File: src/rtl/alu_mc.sv
// Registered, multi-cycle execute ALU: AND/OR/ADD/SUB/SLT plus an optional iterative multiply.
// Build option: define ALU_MUL_EN to include the shift-add multiplier (op 1000) and its MUL/HOLD states.
module alu_mc #(
  parameter int WIDTH = 8
) (
  input  logic             clk,
  input  logic             reset,
  input  logic             in_valid,
  output logic             in_ready,
  input  logic [WIDTH-1:0] a,
  input  logic [WIDTH-1:0] b,
  input  logic [3:0]       op,
  output logic             out_valid,
  input  logic             out_ready,
  output logic [WIDTH-1:0] result,
  output logic             cout,
  output logic             overflow,
  output logic             zero,
  output logic             set,
  output logic             err,
  output logic             busy
);

  localparam int CW = $clog2(WIDTH) + 1;

  logic [WIDTH-1:0] b_op_s;
  logic [WIDTH-1:0] sum_s;
  logic             carry_s;
  logic             add_ovf_s;
  logic             less_s;
  logic [WIDTH-1:0] op_res_s;
  logic             op_cout_s;
  logic             op_ovf_s;
  logic             op_set_s;
  logic             op_err_s;

  logic             out_valid_r;
  logic [WIDTH-1:0] result_r;
  logic             cout_r;
  logic             overflow_r;
  logic             zero_r;
  logic             set_r;
  logic             err_r;

  logic             out_free_s;
  logic             idle_s;
  logic             mul_op_s;
  logic             accept_s;
  logic             single_ld_s;
  logic             hold_wr_s;
  logic [WIDTH-1:0] mul_res_s;
  logic             mul_ovf_s;

  // Shared adder: b is inverted and carry-in set for SUB/SLT.
  assign b_op_s                = op[2] ? ~b : b;
  assign {carry_s, sum_s}      = {1'b0, a} + {1'b0, b_op_s} + {{WIDTH{1'b0}}, op[2]};
  assign add_ovf_s             = (a[WIDTH-1] == b_op_s[WIDTH-1]) & (sum_s[WIDTH-1] != a[WIDTH-1]);
  assign less_s                = sum_s[WIDTH-1] ^ add_ovf_s;

  assign out_free_s  = ~out_valid_r | out_ready;
  assign in_ready    = idle_s & out_free_s & ~reset;
  assign accept_s    = in_valid & in_ready;
  assign single_ld_s = accept_s & ~mul_op_s;

  // Single-cycle result and flag selection.
  always_comb begin
    op_res_s  = {WIDTH{1'b0}};
    op_cout_s = 1'b0;
    op_ovf_s  = 1'b0;
    op_set_s  = 1'b0;
    op_err_s  = 1'b0;
    if (op[3] == 1'b0) begin
      op_cout_s = carry_s;
      op_ovf_s  = add_ovf_s;
      op_set_s  = less_s;
      case (op[1:0])
        2'b00:   op_res_s = a & b_op_s;
        2'b01:   op_res_s = a | b_op_s;
        2'b10:   op_res_s = sum_s;
        2'b11:   op_res_s = {{(WIDTH-1){1'b0}}, less_s};
        default: op_res_s = {WIDTH{1'b0}};
      endcase
    end else begin
      op_err_s = 1'b1;
    end
  end

`ifdef ALU_MUL_EN
  typedef enum logic [1:0] {
    S_IDLE = 2'd0,
    S_MUL  = 2'd1,
    S_HOLD = 2'd2
  } state_t;

  state_t             state_r;
  state_t             state_nxt_s;
  logic [WIDTH-1:0]   mcand_r;
  logic [WIDTH-1:0]   mplier_r;
  logic [2*WIDTH-1:0] acc_r;
  logic [CW-1:0]      cnt_r;
  logic               busy_r;
  logic [2*WIDTH-1:0] mplier_ext_s;

  assign idle_s       = (state_r == S_IDLE);
  assign mul_op_s     = (op == 4'b1000);
  assign hold_wr_s    = (state_r == S_HOLD) & out_free_s;
  assign mplier_ext_s = {{WIDTH{1'b0}}, mplier_r};
  assign mul_res_s    = acc_r[WIDTH-1:0];
  assign mul_ovf_s    = |acc_r[2*WIDTH-1:WIDTH];
  assign busy         = busy_r;

  // FSM state register.
  always_ff @(posedge clk or posedge reset) begin
    if (reset) begin
      state_r <= S_IDLE;
    end else begin
      state_r <= state_nxt_s;
    end
  end

  // FSM next-state logic.
  always_comb begin
    state_nxt_s = state_r;
    case (state_r)
      S_IDLE: begin
        if (accept_s & mul_op_s) begin
          state_nxt_s = S_MUL;
        end else begin
          state_nxt_s = S_IDLE;
        end
      end
      S_MUL: begin
        if (cnt_r == CW'(WIDTH - 1)) begin
          state_nxt_s = S_HOLD;
        end else begin
          state_nxt_s = S_MUL;
        end
      end
      S_HOLD: begin
        if (out_free_s) begin
          state_nxt_s = S_IDLE;
        end else begin
          state_nxt_s = S_HOLD;
        end
      end
      default: state_nxt_s = S_IDLE;
    endcase
  end

  // Shift-add datapath; runs all WIDTH iterations regardless of operand values.
  always_ff @(posedge clk or posedge reset) begin
    if (reset) begin
      mcand_r  <= {WIDTH{1'b0}};
      mplier_r <= {WIDTH{1'b0}};
      acc_r    <= {(2*WIDTH){1'b0}};
      cnt_r    <= {CW{1'b0}};
      busy_r   <= 1'b0;
    end else if (accept_s & mul_op_s) begin
      mcand_r  <= a;
      mplier_r <= b;
      acc_r    <= {(2*WIDTH){1'b0}};
      cnt_r    <= {CW{1'b0}};
      busy_r   <= 1'b1;
    end else if (state_r == S_MUL) begin
      if (mcand_r[0]) begin
        acc_r <= acc_r + (mplier_ext_s << cnt_r);
      end
      mcand_r <= mcand_r >> 1;
      cnt_r   <= cnt_r + {{(CW-1){1'b0}}, 1'b1};
    end else if (hold_wr_s) begin
      busy_r <= 1'b0;
    end
  end
`else
  assign idle_s    = 1'b1;
  assign mul_op_s  = 1'b0;
  assign hold_wr_s = 1'b0;
  assign mul_res_s = {WIDTH{1'b0}};
  assign mul_ovf_s = 1'b0;
  assign busy      = 1'b0;
`endif

  // Output register: loaded by a single-cycle accept or the multiply write-back, cleared on drain.
  always_ff @(posedge clk or posedge reset) begin
    if (reset) begin
      out_valid_r <= 1'b0;
      result_r    <= {WIDTH{1'b0}};
      cout_r      <= 1'b0;
      overflow_r  <= 1'b0;
      zero_r      <= 1'b0;
      set_r       <= 1'b0;
      err_r       <= 1'b0;
    end else if (single_ld_s) begin
      out_valid_r <= 1'b1;
      result_r    <= op_res_s;
      cout_r      <= op_cout_s;
      overflow_r  <= op_ovf_s;
      zero_r      <= (op_res_s == {WIDTH{1'b0}}) & ~op_err_s;
      set_r       <= op_set_s;
      err_r       <= op_err_s;
    end else if (hold_wr_s) begin
      out_valid_r <= 1'b1;
      result_r    <= mul_res_s;
      cout_r      <= 1'b0;
      overflow_r  <= mul_ovf_s;
      zero_r      <= (mul_res_s == {WIDTH{1'b0}});
      set_r       <= 1'b0;
      err_r       <= 1'b0;
    end else if (out_valid_r & out_ready) begin
      out_valid_r <= 1'b0;
    end
  end

  assign out_valid = out_valid_r;
  assign result    = result_r;
  assign cout      = cout_r;
  assign overflow  = overflow_r;
  assign zero      = zero_r;
  assign set       = set_r;
  assign err       = err_r;

endmodule
File: config.mk
export PLATFORM = asap7
export DESIGN_NAME = alu_mc
export DESIGN_NICKNAME = d
export VERILOG_FILES = /design/src/rtl/alu_mc.sv
export SDC_FILE = /design/constraint.sdc
export NUM_CORES = 1
export LEC_CHECK = 0
export BUFFER_PORTS_ARGS = -buffer_cell BUFx2_ASAP7_75t_R
export CAP_MARGIN = 20
export CORE_UTILIZATION = 50
export CORNER = TC
export DETAILED_ROUTE_END_ITERATION = 10
export PLACE_DENSITY_LB_ADDON = 0.05
export SETUP_SLACK_MARGIN = 5.0
export SYNTH_ARGS = -nofsm -noshare
export SYNTH_HDL_FRONTEND = slang
export SYNTH_SLANG_ARGS = --single-unit
export TNS_END_PERCENT = 30
File: constraint.sdc
# times in ps, capacitances in fF
create_clock -name clk -period 490 [get_ports clk]
set_clock_uncertainty 10 [all_clocks]
set_input_delay 49 -clock clk [delete_from_list [all_inputs] [get_ports clk]]
set_output_delay 49 -clock clk [all_outputs]
set_load 2 [all_outputs]
==> results of run 1 <==
-- power by group through the flow --
stage / combinational, W / clock [W] / sequential (W)
floorplan: 0.0000551 / 0 / 0.0000346
global placement: 0.0000693 / 0 / 0.0000349
detailed placement: 0.0000700 / 0 / 0.0000349
CTS: 0.0000701 / 0.0000239 / 0.0000341
global route: 0.0000733 / 0.0000249 / 0.0000344
finish: 0.0000697 / 0.0000236 / 0.0000341
-- cell families after synthesis --
| kind of cell | after synthesis |
|---|---|
| flops | 14 |
| other cells | 2 |
| xor+xnor | 16 |
| fa+ha+maj | 13 |
| buf+inv | 41 |
| simple gates | 51 |
| compound gates | 55 |
-- through the flow --
stage,hold WS (ps),worst slack [ps],instances
floorplan,45.0,10.1,205
global placement,47.0,19.1,288
detailed placement,47.2,12.7,288
CTS,17.4,57.1,292
global route,16.0,45.3,292
finish,18.1,57.8,292
-- final cells by class --
type / instances / area share [%]
multi-input cells: 135 / 56.1
well taps: 50 / 5.16
flip-flops and latches: 14 / 18.8
inverters: 32 / 5.05
clock buffers: 4 / 1.39
repair buffers: 42 / 11.2
tie cells: 15 / 2.32
-- placed cells by master, fill, tap and decap left out, types with 2 or more instances in the layout --
cell	instances
OR3x1	7
AO32x1	3
TIEHIx1	14
OAI22x1	7
OAI21x1	4
INVx1	30
BUFx2	41
NAND2x1	15
AND3x1	3
XNOR2x2	3
BUFx3	3
AND2x2	10
AO22x1	2
OA211x2	7
INVx2	2
OR2x2	4
AO21x1	13
NAND3x1	3
NOR2x1	5
AOI22x1	5
OA21x2	7
MAJx2	11
FAx1	2
AOI21x1	2
AO221x1	2
DFFASRHQNx1	14
XOR2x2	13
-- worst max path at each step --
stage / from / endpoint / cells after the start
after global placement: op[2] / zero / 13
after global routing: a[1] / zero / 14
after detailed placement: a[1] / zero / 14
after floorplan: op[2] / zero / 14
final: op[2] / zero / 13
after CTS: a[1] / zero / 14
-- worst reg2reg max path, stage delays in order (launching register included) --
cell,delay [ps]
DFFASRHQNx1,65
NOR2x1,21
NOR2x1,20
AND2x2,51
AND5x1,52
OA211x2,27
AO32x1,24
-- registers in the layout, summed over array words and instances, names as in the netlist --
register   count
result         8
cout           1
err            1
out_valid      1
overflow       1
set            1
zero           1
-- metal layers --
| metal | track usage [%] | wire length [µm] |
|---|---|---|
| M7 | 0 | 0 |
| M6 | 0 | 0 |
| M5 | 2.57 | 18 |
| M4 | 2.13 | 31 |
| M3 | 16.9 | 232 |
| M2 | 14.1 | 159 |
==> qor.yml, run 1 <==
status: "completed"
seq_area_um2: 5.31
cts_buffers: 3
worstPathCellList: "BUFx2 -> BUFx6f -> XOR2x2 -> AOI22x1 -> INVx2 -> FAx1 -> NOR2x1 -> MAJx2 -> OR5x1 -> OA211x2 -> AND5x1 -> OA211x2 -> AO32x1"
vias: 1870
grt_usage_pct: 7.43
start_util_pct: 50.9
switchingPower_w: 0.0000492
cp_common_cell: "OA211x2"
via_per_inst: 6.40
postPlaceCellArea_um2: 27.9
synth_comb_area_leader: "compound AO/OA/AOI/OAI gates"
hp-class: "primary input to register"
postCtsSetupBuffers: 0
gr-total-overflow: 0
cts_num_sinks: 14
synthDominantCellAreaShare_pct: 22.7
synthXorXnorAreaFrac_pct: 11.0
drive_above_1_share_pct: 43.4
totalWireLength_um: 442
first_pass_iters: 2
clk_pin_slew_ps: 24
synthArstFlopShare_pct: 100
synth-seq-cells: 14
syn2layout_area_growth_pct: 21.0
cp-start-kind: "primary input"
hold_viol: 0
multi_input_area_um2: 15.8
synthDistinctLibCells: 34
rsz0062_at_grt: "no"
io_pins: 40
worstHoldPathCells: 2
port_buffers: 38
grt_max_degree: 16
finalNetCount: 269
rrSetupSlack_ps: 206
yosys.area_share.simple_pct: 20.6
netlist.top_cell.by_area: "DFFASRHQNx1"
avgRoutedWirePerCell_um: 1.51
sw_frac_of_total_pct: 38.7
internal_power_w: 0.0000781
power_density_nw_per_um2: 4510
synth_fa_ha_area_share_pct: 7.92
fillers: 271
clockBufferDepth: 2
path_class: "primary input to register"
coreArea_um2: 45.9
pwr-share-comb_pct: 54.7
cts-hold-fix-buffers: 0
reg2reg_to: "zero"
place.gp.congestion: 0.531
synth_compound_area_share_pct: 28.3
antenna_cells_inserted: 0
synth_area_um2: 23.4
period_share_pct: 88.2
crit_family: "compound AO/OA/AOI/OAI gates"
rows: 25
die_area_um2: 78.1
grt_pass1_vias: 1841
netlist_instances: 192
maxSlewHeadroom_pct: 61.4
drcViolationCount: 0
cts_tree: "done"
cpPeakStageDelay_ps: 45
netlist_top_cells_count: "INVx1, NAND2x1, DFFASRHQNx1"
die_y_um: 8.84
synth_area_leaders: "DFFASRHQNx1, XOR2x2, MAJx2"
setup_viol: 0
min_to: "out_valid"
drv_slew: 0
power.share.sequential_pct: 26.8
peakVddDrop_mv: 0.749
ff2ff_path_depth: 6
worstMarginPinSlew_ps: 124
cap_violations: 0
required_ps: 516
p_clk_share_pct: 18.5
clockRootBuffer: "BUFx2"
ctsResizeCount: 0
yosysWarnings: 1
synth_flop_cell: "DFFASRHQNx1"
total_power_w: 0.000127
yosysMostFrequentCell: "INVx1"
worstPathArrival_ps: 459
finalSetupTns_ps: 0
die_w_um: 8.84
design_area_um2: 28.3
insertion_delay_ps: 41
period_minus_slack_ps: 432
cts_max_level: 1
grt_pass1_wl_um: 764
ant_nets: 0
dp_hpwl_um: 380
drt_iter0_markers: 27
crit_slowest_cell: "OR5x1"
fmax_mhz: 2310
power_leakage_nw: 18.9
final_core_util_pct: 61.6
crit_buf_inv: 3
cp_max_fo: 15
avgSynthCellArea_um2: 0.122
yosysSeqAreaShare_pct: 22.7
worstHoldStart: "in_valid"
timing.rr.start: "out_valid"
cp-end-kind: "register"
Power figures use the tool's default switching activity.
==> inputs of run 2 (changes only) <==
==> constraint.sdc (replaced) <==
# times in ps, capacitances in fF
create_clock -name clk -period 490 [get_ports clk]
set_clock_uncertainty 10 [all_clocks]
set_input_delay 98 -clock clk [delete_from_list [all_inputs] [get_ports clk]]
set_output_delay 98 -clock clk [all_outputs]
set_load 0.5 [all_outputs]
==> run 2 against run 1 <==
  * Design area rose by 2.8%
  * Utilization rose by 1.7 points
  * Global-route usage about the same
  * Power shrank 6.1%
  * Largest power group unchanged
  * Critical path type unchanged
  * First-iteration DRC count is 44% lower
  * Register-to-register slack better by 2 ps
  * Worst setup slack got worse by 28 ps
  * Sequential cell count stayed put
  * Wire length decreased by 0.45%
==> qor.yml, run 2 (synthesis results as in run 1) <==
period_share_pct: 93.9  # was 88.2%
place.gp.congestion: 0.525  # was 0.531
cap_violations: 0  # unchanged
drv_slew: 0  # unchanged
cts-hold-fix-buffers: 0  # unchanged
coreArea_um2: 45.9  # unchanged
path_class: "primary input to register"  # unchanged
ctsResizeCount: 0  # unchanged
worstMarginPinSlew_ps: 122  # was 124 ps
avgRoutedWirePerCell_um: 1.46  # was 1.51 µm
worstPathArrival_ps: 486  # was 459 ps
totalWireLength_um: 440  # was 442 µm
fmax_mhz: 2170  # was 2310 MHz
die_area_um2: 78.1  # unchanged
cts_tree: "done"  # unchanged
layout_commonest_cell: "BUFx2"  # unchanged
wl_m4_um: 30  # was 31 µm
port_buffers: 38  # unchanged
start_util_pct: 50.9  # unchanged
cts_num_sinks: 14  # unchanged
hold_viol: 0  # unchanged
power_leakage_nw: 19.9  # was 18.9 nW
ant_nets: 0  # unchanged
drt_iter0_markers: 15  # was 27
wl_m3_um: 235  # was 232 µm
setup_viol: 0  # unchanged
m2_length_um: 155  # was 159 µm
grt_max_degree: 16  # unchanged
finalSetupTns_ps: 0  # unchanged
largest_reg_flops: 8  # unchanged
rsz0062_at_grt: "no"  # unchanged
hp-class: "register to register"  # was primary input to register
cp-end-kind: "register"  # unchanged
clockRootBuffer: "BUFx2"  # unchanged
fillers: 288  # was 271
via_per_inst: 6.07  # was 6.40
top_layer_used: "M5"  # unchanged
vias: 1828  # was 1870
power_density_nw_per_um2: 4120  # was 4510 nW/µm²
rows: 25  # unchanged
drive_above_1_share_pct: 45.8  # was 43.4%
gr-total-overflow: 0  # unchanged
rrSetupSlack_ps: 208  # was 206 ps
dp_hpwl_um: 387  # was 380 µm
syn2layout_area_growth_pct: 24.4  # was 21.0%
postPlaceCellArea_um2: 28.9  # was 27.9 µm²
clockBufferDepth: 2  # unchanged
grt_pass1_wl_um: 762  # was 764 µm
grt_usage_pct: 7.43  # about the same
design_area_um2: 29.1  # was 28.3 µm²
total_power_w: 0.000120  # was 0.000127 W
die_y_um: 8.84  # unchanged
cts_max_level: 1  # unchanged
cp_max_fo: 4  # was 15
cts_buffers: 3  # unchanged
first_pass_iters: 2  # unchanged
io_pins: 40  # unchanged
maxSlewHeadroom_pct: 61.9  # was 61.4%
finalNetCount: 279  # was 269
antenna_cells_inserted: 0  # unchanged
drcViolationCount: 0  # unchanged
peakVddDrop_mv: 0.727  # was 0.749 mV
layout_common_cells: "BUFx2, INVx1, NAND2x1, DFFASRHQNx1, TIEHIx1"  # unchanged
status: "completed"  # unchanged
required_ps: 516  # about the same
clk_pin_slew_ps: 24  # about the same
grt_pass1_vias: 1861  # was 1841
insertion_delay_ps: 41  # about the same
die_w_um: 8.84  # unchanged
cp-start-kind: "primary input"  # unchanged
period_minus_slack_ps: 460  # was 432 ps
postCtsSetupBuffers: 0  # unchanged
-- run 2: per-layer routing --
layer | vias to the layer above | global-route usage, %
M7 | - | 0
M6 | 0 | 0
M5 | 0 | 2.96
M4 | 29 | 2.08
M3 | 72 | 16.4
M2 | 970 | 14.3
M1 | 757 | -
-- run 2: critical path: stages --
cell     delay, ps
BUFx2           24
INVx8            9
AO32x1          29
AO21x1          25
AOI22x1         20
INVx2           13
FAx1            38
AOI22x1         19
OA211x2         42
OR5x1           44
OA211x2         40
AND5x1          23
OA211x2         34
AO32x1          28
-- run 2: worst paths after layout --
| path | start | endpoint | cells after the start |
|---|---|---|---|
| worst max-delay path | op[2] | zero | 14 |
| worst min-delay path | result[4] | result[4] | 1 |
| worst max register to register | out_valid | zero | 6 |
| worst min register to register | result[4] | result[4] | 1 |
| max in group asynchronous | reset | zero | 2 |
| min in group asynchronous | reset | cout | 2 |
-- run 2: final cells by class --
| type | count | area (µm²) | share of cell area (%) |
|---|---|---|---|
| clock buffer | 3 | 0.219 | 0.752 |
| tie | 15 | 0.656 | 2.26 |
| tap | 50 | 1.46 | 5.02 |
| inverter | 32 | 1.53 | 5.27 |
| timing repair buffer | 52 | 4.05 | 13.9 |
| sequential | 14 | 5.31 | 18.3 |
| multi-input combinational | 135 | 15.8 | 54.5 |
-- run 2: report_power, final --
part | internal (W) | switching [W] | leakage [nW]
clock | 0.00000635 | 0.00000993 | 0.205
combinational | 0.0000356 | 0.0000336 | 17.5
sequential | 0.0000315 | 0.00000265 | 2.26
total | 0.0000734 | 0.0000462 | 19.9
-- run 2: through the flow --
stage / instances / util (%) / setup WS (ps) / hold WS, ps
after floorplan: 205 / - / -7.14 / 45.0
after global placement: 298 / 62.8 / -6.17 / 47.0
after detailed placement: 298 / 62.8 / -15.3 / 47.4
after CTS: 301 / 63.3 / 30.2 / 46.4
after global routing: 301 / 63.3 / 22.6 / 48.8
final: 301 / 63.3 / 30.0 / 45.9
==> inputs of run 3 (changes only) <==
--- a/config.mk
+++ b/config.mk
@@ -7,6 +7,7 @@
 export LEC_CHECK = 0
 export BUFFER_PORTS_ARGS = -buffer_cell BUFx2_ASAP7_75t_R
 export CAP_MARGIN = 20
+export CORE_ASPECT_RATIO = 0.6
 export CORE_UTILIZATION = 50
 export CORNER = TC
 export DETAILED_ROUTE_END_ITERATION = 10
==> run 3 against run 2 <==
  * First-iteration DRC count increased by 73%
  * Wire length is 12% higher
  * Die area rose by 1.2%
  * Sequential power about the same
  * Via count increased by 7.3%
  * Maximum frequency fell by 0.38%
  * Hold slack better by 0.36 ps
  * Global-route usage increased by 0.56 points
  * Design area unchanged
  * Utilization is 1.5 points higher
  * Sequential cell count did not move
==> qor.yml, run 3 (synthesis results as in run 1) <==
finalNetCount: 281  # was 279
power.share.sequential_pct: 26.4  # was 28.5%
hp-class: "register to register"  # unchanged
die_w_um: 10.8  # was 8.84 µm
maxSlewHeadroom_pct: 59.2  # was 61.9%
clockRootBuffer: "BUFx2"  # unchanged
cts-hold-fix-buffers: 0  # unchanged
drcViolationCount: 0  # unchanged
layout_common_cells: "BUFx2, INVx1, NAND2x1, BUFx3"  # was BUFx2, INVx1, NAND2x1, DFFASRHQNx1, TIEHIx1
io_pins: 40  # unchanged
required_ps: 520  # was 516 ps
cts_buffers: 3  # unchanged
sw_frac_of_total_pct: 37.4  # was 38.6%
grt_pass1_wl_um: 798  # was 762 µm
worstHoldStart: "result[2]"  # was result[4]
start_util_pct: 52.1  # was 50.9%
via_per_inst: 6.72  # was 6.07
startpoint: "op[2]"  # unchanged
die_y_um: 7.30  # was 8.84 µm
path_class: "primary input to register"  # unchanged
power_density_nw_per_um2: 4450  # was 4120 nW/µm²
hold_viol: 0  # unchanged
cap_violations: 0  # unchanged
period_minus_slack_ps: 462  # was 460 ps
gr-total-overflow: 0  # unchanged
internal_power_w: 0.0000809  # was 0.0000734 W
ctsResizeCount: 0  # unchanged
clk_pin_slew_ps: 28  # was 24 ps
rows: 19  # was 25
port_buffers: 38  # unchanged
drt_iter0_markers: 26  # was 15
syn2layout_area_growth_pct: 24.4  # unchanged
rsz0062_at_grt: "no"  # unchanged
coreArea_um2: 44.9  # was 45.9 µm²
ant_nets: 0  # unchanged
rrSetupSlack_ps: 205  # was 208 ps
cp_max_fo: 8  # was 4
reg2reg_to: "zero"  # unchanged
p_clk_share_pct: 18.8  # was 13.6%
dp.cells: 288  # was 298
status: "completed"  # unchanged
instances_no_fill: 292  # was 301
cts_tree: "done"  # unchanged
place.gp.congestion: 0.541  # was 0.525
fmax_mhz: 2170  # about the same
fillers: 257  # was 288
period_share_pct: 94.2  # was 93.9%
crit_slowest_cell: "OR5x1"  # unchanged
postCtsSetupBuffers: 0  # unchanged
insertion_delay_ps: 43  # was 41 ps
cp-end-kind: "register"  # unchanged
cp-start-kind: "primary input"  # unchanged
switchingPower_w: 0.0000484  # was 0.0000462 W
totalWireLength_um: 492  # was 440 µm
die_area_um2: 79.0  # was 78.1 µm²
min_to: "result[2]"  # was result[4]
ff2ff_path_depth: 6  # unchanged
timing.rr.start: "out_valid"  # unchanged
layout_commonest_cell: "BUFx2"  # unchanged
dp_hpwl_um: 414  # was 387 µm
grt_usage_pct: 7.99  # was 7.43%
cpPeakStageDelay_ps: 44  # about the same
grt_max_degree: 16  # unchanged
worstPathCellList: "BUFx2 -> BUFx3 -> XOR2x2 -> AOI22x1 -> INVx2 -> FAx1 -> AOI22x1 -> OA211x2 -> OR5x1 -> OA211x2 -> AND5x1 -> OA211x2 -> AO32x1"  # was BUFx2 -> INVx8 -> AO32x1 -> AO21x1 -> AOI22x1 -> INVx2 -> FAx1 -> AOI22x1 -> OA211x2 -> OR5x1 -> OA211x2 -> AND5x1 -> OA211x2 -> AO32x1
pwr-share-comb_pct: 54.7  # was 57.8%
antenna_cells_inserted: 0  # unchanged
drive_above_1_share_pct: 46.5  # was 45.8%
power_leakage_nw: 20.4  # was 19.9 nW
total_power_w: 0.000129  # was 0.000120 W
avgRoutedWirePerCell_um: 1.68  # was 1.46 µm
clockBufferDepth: 2  # unchanged
first_pass_iters: 3  # was 2
largest_reg_flops: 8  # unchanged
worstMarginPinSlew_ps: 131  # was 122 ps
cts_num_sinks: 14  # unchanged
grt_pass1_vias: 1802  # was 1861
setup_viol: 0  # unchanged
drv_slew: 0  # unchanged
peakVddDrop_mv: 0.936  # was 0.727 mV
vias: 1961  # was 1828
cp_common_cell: "OA211x2"  # unchanged
cts_max_level: 1  # unchanged
worstPathArrival_ps: 491  # was 486 ps
worstHoldPathCells: 1  # unchanged
[run 3: changes by cell type in the layout (fill, tap and decap cells not counted), sizes merged]
cell / previous run / this run
BUF: 55 / 58
[run 3: worst max-delay path by stage]
stage / endpoint
6_report: zero
5_1_grt: zero
4_1_cts: zero
3_5_place_dp: zero
3_3_place_gp: zero
2_1_floorplan: zero
[run 3: metal layers]
layer	part of all wire, %	global-route usage [%]	routed length, µm
M2	40	19.5	196
M3	44	14.5	215
M4	13	3.17	64
M5	3.0	2.04	15
M6	0	0	0
M7	0	0	0
[run 3: critical path: cells and delay by family]
family	cells	cell delay, ps
AO/OA/AOI/OAI	6	182
buffers and inverters	3	70
AND/OR/NAND/NOR	2	67
adder cells (fa/ha/maj)	1	38
XOR/XNOR	1	33
[run 3: stage by stage]
step                      setup WS [ps]  instance area [µm²]  setup TNS [ps]  hold slack (ps)  utilization, %
final                              28.2                 29.1               0             46.2            64.8
after CTS                          29.1                 29.1               0             46.0            64.8
after floorplan                   -7.14                 24.3           -7.14             45.0               -
after detailed placement          -17.8                 28.7           -17.8             47.2            63.9
after global placement            -11.6                 28.7           -11.6             46.9            63.9
after global routing               21.0                 29.1               0             47.3            64.8
[run 3: power groups by stage]
stage / logic [W] / clock network (W) / registers (W)
3_3_place_gp: 0.0000701 / 0 / 0.0000349
5_1_grt: 0.0000742 / 0.0000258 / 0.0000345
4_1_cts: 0.0000711 / 0.0000244 / 0.0000342
3_5_place_dp: 0.0000708 / 0 / 0.0000350
6_report: 0.0000708 / 0.0000244 / 0.0000342
2_1_floorplan: 0.0000526 / 0 / 0.0000346
[run 3: cell type report]
cell class / instances / area [µm²] / share of cell area (%)
Clock buffer: 4 / 0.394 / 1.35
Tie cell: 15 / 0.656 / 2.26
Sequential cell: 14 / 5.31 / 18.3
Tap cell: 38 / 1.11 / 3.81
Timing Repair Buffer: 54 / 4.23 / 14.5
Inverter: 32 / 1.53 / 5.27
Multi-Input combinational cell: 135 / 15.8 / 54.5
